===== src/rtl/regfile_param.sv =====
// Parametrised register file with registered reads, optional write bypass,
// a write-protected window with sticky fault flag, and a sequenced bulk clear.
module regfile_param #(
    parameter int WIDTH   = 32,
    parameter int DEPTH   = 32,
    parameter int ADDR_W  = $clog2(DEPTH),
    parameter int BYPASS  = 1,
    parameter int PROT_LO = 26,
    parameter int PROT_HI = 27,
    parameter int SP_IDX  = 29,
    parameter int SP_INIT = 1020
) (
    input  logic                     Clk,
    input  logic                     Reset,
    input  logic        [ADDR_W-1:0] ReadReg1,
    input  logic        [ADDR_W-1:0] ReadReg2,
    input  logic        [ADDR_W-1:0] WAddr,
    input  logic signed [WIDTH-1:0]  WData,
    input  logic                     RegWrite,
    input  logic                     ClearReq,
    input  logic                     FaultClr,
    output logic signed [WIDTH-1:0]  ReadData1,
    output logic signed [WIDTH-1:0]  ReadData2,
    output logic                     Busy,
    output logic                     ClearDone,
    output logic                     WriteFault
);

    localparam bit                PROT_EN = (PROT_LO <= PROT_HI);
    localparam logic [ADDR_W-1:0] LAST    = ADDR_W'(DEPTH - 1);

    typedef enum logic {IDLE, CLEAR} state_t;

    state_t            state;
    logic [ADDR_W-1:0] clr_cnt;
    logic [WIDTH-1:0]  regs [DEPTH];

    logic in_prot;
    logic wr_fault;
    logic wr_ok;

    function automatic logic [WIDTH-1:0] init_val(input int idx);
        return (idx == SP_IDX) ? WIDTH'(SP_INIT) : '0;
    endfunction

    assign in_prot  = PROT_EN && (32'(WAddr) >= 32'(PROT_LO)) && (32'(WAddr) <= 32'(PROT_HI));
    assign wr_fault = RegWrite && (WAddr != '0) && in_prot;
    // NOTE: Busy gates only the write itself; a protected attempt still faults while clearing.
    assign wr_ok    = RegWrite && (WAddr != '0) && !in_prot && !Busy;

    function automatic logic [WIDTH-1:0] read_val(input logic [ADDR_W-1:0] addr);
        if (addr == '0)
            return '0;
        if ((BYPASS != 0) && wr_ok && (WAddr == addr))
            return WData;
        return regs[addr];
    endfunction

    always_ff @(posedge Clk or posedge Reset) begin
        if (Reset) begin
            // NOTE: the array lives in flops and must come out of reset holding init values,
            // so it is reset here rather than left to a RAM macro.
            for (int i = 0; i < DEPTH; i++)
                regs[i] <= init_val(i);
            ReadData1  <= '0;
            ReadData2  <= '0;
            state      <= IDLE;
            clr_cnt    <= '0;
            Busy       <= 1'b0;
            ClearDone  <= 1'b0;
            WriteFault <= 1'b0;
        end else begin
            ReadData1 <= read_val(ReadReg1);
            ReadData2 <= read_val(ReadReg2);
            ClearDone <= 1'b0;

            if (wr_fault)
                WriteFault <= 1'b1;
            else if (FaultClr)
                WriteFault <= 1'b0;

            if (wr_ok)
                regs[WAddr] <= WData;

            // Clear writes never collide with normal writes: wr_ok is low while Busy.
            case (state)
                IDLE: begin
                    if (ClearReq) begin
                        state   <= CLEAR;
                        clr_cnt <= '0;
                        Busy    <= 1'b1;
                    end
                end
                CLEAR: begin
                    regs[clr_cnt] <= init_val(int'(clr_cnt));
                    if (clr_cnt == LAST) begin
                        state     <= IDLE;
                        Busy      <= 1'b0;
                        ClearDone <= 1'b1;
                    end else begin
                        clr_cnt <= clr_cnt + 1'b1;
                    end
                end
                default: state <= IDLE;
            endcase
        end
    end

endmodule


===== config.mk =====
export PLATFORM = asap7
export DESIGN_NAME = regfile_param
export DESIGN_NICKNAME = d
export VERILOG_FILES = /design/src/rtl/regfile_param.sv
export SDC_FILE = /design/constraint.sdc
export NUM_CORES = 2
export LEC_CHECK = 0
export BUFFER_PORTS_ARGS = -buffer_cell BUFx2_ASAP7_75t_R
export CAP_MARGIN = 40
export CORE_MARGIN = 1.5
export CORE_UTILIZATION = 40
export CORNER = BC
export DETAILED_ROUTE_END_ITERATION = 7
export SYNTH_ARGS = -nofsm -noshare
export SYNTH_HDL_FRONTEND = slang
export SYNTH_SLANG_ARGS = --single-unit

===== constraint.sdc =====
# times in ps, capacitances in fF
create_clock -name Clk -period 4320 [get_ports Clk]
set_input_delay 432 -clock Clk [delete_from_list [all_inputs] [get_ports Clk]]
set_output_delay 432 -clock Clk [all_outputs]
set_load 1 [all_outputs]

Word-level counts from Yosys, hierarchy flattened --
Index checks and enable logic that the tools add are counted.
Storage, ports and cells: register bits 1097, bits in latches 0, bits in writable memories 0, ROM bits 0, bits of input ports 52, output and inout port bits 67, memories 0
Operators by class: add/subtract/negate cells 1, multiply operators 0, div/mod/pow operators 0, $lt $le $gt $ge 8, equal/unequal tests 7, shift operators 0, mux-type cells 42, bitwise gates (word level) 5, reductions and logical operators 17
Operators by type and width (number):
- $bwmux 1024 | 2
- $mux 1024 | 2
- $mux 32 | 14
- $bmux 32 s5 | 2
- $demux 32 s5 | 2
- $ge 6x6->1 const B | 4
- $not 5->6 | 4
- $mux 1 | 14
- $lt 6x1->1 const B | 2
- $eq 5x5->1 | 2
- $logic_not 5->1 | 2
- $mux 10 | 1
- $mux 5 | 2
- $pmux 5 s2 | 1
- $logic_and 1x1->1 | 9
- $add 5x1->5 const B | 1
- $eq 5x3->1 const B | 1
- $eq 5x5->1 const B | 1
- $ge 5x5->1 const B | 1
- $le 5x5->1 const B | 1
- $reduce_bool 5->1 | 1
- $ne 2x2->1 const B | 2
- $pmux 1 s2 | 2
- $reduce_and 2->1 | 2
- 4 further kinds | 5

Longest topological paths before layout --
depth in word-level cells 10, mapped depth 10, gate-level depth less buffers 6

Least setup slack after synthesis --
No wires, ideal clock.
path kind input port to flip-flop, from input port WAddr[4], to register regs[534] in the netlist's numbering, library setup time 14.8 ps, arrival time 604.9 ps, setup slack 3700.3 ps, stages 9, path buffers 3, cell sequence BUFx3 INVx1 AND2x2 AND4x1 BUFx2 NAND2x1 BUFx2 NAND2x1 OA211x2
Between the ends: longest elaborated chain between the ends 9, elaborated cells between the ends (all ways) 18
Ends and longest elaborated chain:
- from (decl) | line 17 | input logic [ADDR_W-1:0] WAddr,
- $not 5->6 (implied by the code) | line 83 | regs[WAddr] <= WData;
- $ge 6x6->1 (implied by the code) or $lt 6x1->1 (tied branches) | line 83
- $logic_and 1x1->1 (implied by the code) | line 83
- $mux 32 (implied by the code) | line 83
- $demux 32 s5 | line 83
- $bwmux 1024 | line 83
- $mux 1024 * | line 82 | if (wr_ok)
- $bwmux 1024 | line 95 | regs[clr_cnt] <= init_val(int'(clr_cnt));
- $mux 1024 * | line 86 | case (state)
- to (signal, indexed assignment) | line 64 | regs[i] <= init_val(i);
- to (signal, indexed assignment) | line 83
- to (signal, indexed assignment) | line 95
- to (decl) | line 36 | logic [WIDTH-1:0] regs [DEPTH];
Every way passes the cells marked *; elsewhere a longest branch is shown, timed or not. A chain may end at the register's enable or synchronous reset.

Final worst setup path --
from input port ReadReg1[1], to register ReadData1[16]
Between the ends: longest elaborated chain between the ends 6, elaborated cells between the ends (all ways) 13
Ends and longest elaborated chain:
- from (decl) | line 15 | input logic [ADDR_W-1:0] ReadReg1,
- $not 5->6 (implied by the code) or $eq 5x5->1 (tied branches) | line 56, 54
- $bmux 32 s5 or $logic_and 1x1->1 (tied branches) | line 56, 54
- $mux 32 (implied by the code) or $mux 1 (tied branches) (2 in a row) | line 56, 54
- $mux 32 | line 56 | return regs[addr];
- $mux 32 * | line 54 | if ((BYPASS != 0) && wr_ok && (WAddr == addr))
- to (signal assigned) | line 73 | ReadData1 <= read_val(ReadReg1);
- to (decl) | line 22 | output logic signed [WIDTH-1:0] ReadData1,
Every way passes the cells marked *; elsewhere a longest branch is shown, timed or not. The select of a mux whose other input is x is not followed.

==> metrics.csv <==
metric,value,unit
Syn Inst Count,7915,
top sig layer,M7,
fillers,12590,
Final nets,8600,
area grow syn2layout,7.390,%
maximum clock path buffer count,3,
register area share after synthesis,40.35,%
violation count after the first detailed-routing iteration,2699,
static leakage,612.9,nW
leading post-synthesis cells by cell area,"DFFASRHQNx1 (40%), OA211x2 (14%), NAND2x1 (10%)",
FF-to-FF Start,Busy,
clock transition at the registers of the reported paths,16,ps
"Cell Chain, Critical Path",BUFx8 -> BUFx3 -> BUFx16f -> BUFx3 -> BUFx3 -> OA211x2 -> AO21x1 -> AO221x1 -> OA21x2 -> AO221x1,
"FFs w/ async S/R, synth",100.0,%
CP Class,input port to flop,
cts hold-fix bufs,0,
CP most frequent cell,BUFx3,
Worst Skew,11.97,ps
Die Width,53.76,um
worst min path class,flop to flop,
min-delay src,WriteFault,
Post-DRT Antenna Nets,0,
failing checks,max-slew violations,
row count,187,
Mean Syn Cell Area,0.1302,um^2
Global Route Usage Sum,14.03,%
Final period util,19.18,%
# H-tree levels,2,
port bufs,118,
P per Cell Area,1339,nW/um^2
Slew Limit Fails,25,
Critical Path Source,ReadReg1[1],
Critical Path RT,4389,ps
top-count cell post-synth,OA211x2,
die area,2890,um^2
final worst setup slack,3492,ps
count of state elements after synthesis,1097,
Post-CTS Resized,0,
Slew headroom,-5.560,%
routed wire length,35.48,mm
Tot Pwr,1.482,mW
Die H,53.76,um
M4 routed WL,5.997,mm
Synth area leader,DFFASRHQNx1,
n_diodes,0,
CTS buffer count,59,
post-synthesis cell type count,36,
Vias per Instance,9.260,
Synth Flop Type,DFFASRHQNx1,
Commonest cells post-synth,"OA211x2 (1247), NAND2x1 (1230), DFFASRHQNx1 (1097), AO21x1 (805), BUFx2 (710)",
f_max,1.207,GHz
Core ar.,2560,um^2
critical path launch point type,input port,
WL/cell,3.873,um
Max-Cap Viols,0,
# setup viols final,0,
status,"finished, violations left",
setup TNS,0,ps
layout cell share with drive strength beyond 1,29.12,%
Yosys top cell area share,40.35,%
Post-CTS Setup Bufs,0,
DRC Markers,0,
CP max-delay cell,BUFx3,
Final HPWL DP,21.20,mm
Pre-antenna DRT Iters,8,
DRT M2 WL,12.11,mm
"Core Util, Final",43.23,%
Vias,84835,
Setup crit end kind,flop,
largest net degree at the start of global routing,110,
critical path arrival,897,ps
Max stage delay on crit path,75,ps
Synth Warn #,1,
vias in the first global route,68291,
CTS tree,done,
Mapped Area,1031,um^2
clk root buf,BUFx16f,
number of clock sinks seen by CTS,1097,
Initial Util,40.25,%
post-layout min period,828.5,ps
Max VDD drop,0.5984,mV
Worst-Margin Slew,337.8,ps
RSZ-0062 raised after global routing,false,
clock latency on the worst-skew pair,86,ps
final hold violation count,0,
Placer Congestion,0.5941,
GR Overflow Total,0,
crit path max fanout,96,
IO Pins,119,
pre-CTS setup slack,3468,ps
first-pass GRT wire length,48.46,mm
WL M3,16.47,mm
==> layout make-up <==
type	count	area (um^2)	share of cell area, %
clock buffer	95	31.46	2.843
multi-input combinational	5388	526.8	47.60
clock inverter	16	1.371	0.1238
tap	563	16.42	1.483
inverter	609	26.77	2.419
sequential	1097	415.9	37.58
timing repair buffer	296	40.07	3.620
tie	1097	47.98	4.336
==> per-stage QoR <==
step,area [um^2],hold slack (ps),std cells
after global placement,1053,37.96,8980
after CTS,1103,39.35,9148
after detailed placement,1070,39.05,9037
final,1107,39.26,9161
after global routing,1107,39.88,9161
after floorplan,1078,36.87,9011
==> worst max-delay path, delay by kind of cell <==
| family | cells | cell delay (ps) |
|---|---|---|
| compound gates | 5 | 127 |
| buf+inv | 5 | 202 |
==> registers in the layout, summed over array words and instances (netlist names) <==
register,cells
ReadData2,32
regs,1024
ClearDone,1
clr_cnt,5
WriteFault,1
Busy,1
state,1
ReadData1,32
==> layout by cell type, fill, tap and decap left out, types with 128 or more instances in the layout <==
cell and n:
OA211x2 1247, NAND2x1 1226, DFFASRHQNx1 1097, TIEHIx1 1097, AO21x1 805, NOR2x1 617, INVx1 605, OA21x2 368
AND2x2 344, AND3x1 311, AO221x1 128
==> kinds of logic after synthesis <==
kind of cell    Yosys count  synth area share [%]
other cells               1              0.004244
compound gates         2608                 27.11
xor+xnor                 11                0.1712
flops                  1097                 40.35
buf+inv                1429                 8.603
simple gates           2769                 23.76
==> final timing paths <==
check | endpoint | slack, ps | depth (start not counted)
max in group asynchronous | regs[636] | 3590 | 5
worst min-delay path | WriteFault | 39 | 1
min in group asynchronous | regs[237] | 367 | 2
worst max register to register | regs[558] | 3944 | 9
worst max-delay path | ReadData1[16] | 3492 | 10
worst min register to register | WriteFault | 39 | 1
==> report_power, final <==
group | internal [mW] | switching (mW) | leakage (nW)
combinational | 0.299 | 0.252 | 466
clock | 0.218 | 0.147 | 32.9
sequential | 0.452 | 0.112 | 114
total | 0.969 | 0.512 | 613
==> metal layers <==
layer	track usage (%)	up-vias
M6	0.04244	4
M2	33.84	48340
M5	2.150	32
M7	0.07409	-
M4	5.382	567
M3	27.36	8577
M1	-	27315
Power figures use the tool's default switching activity.
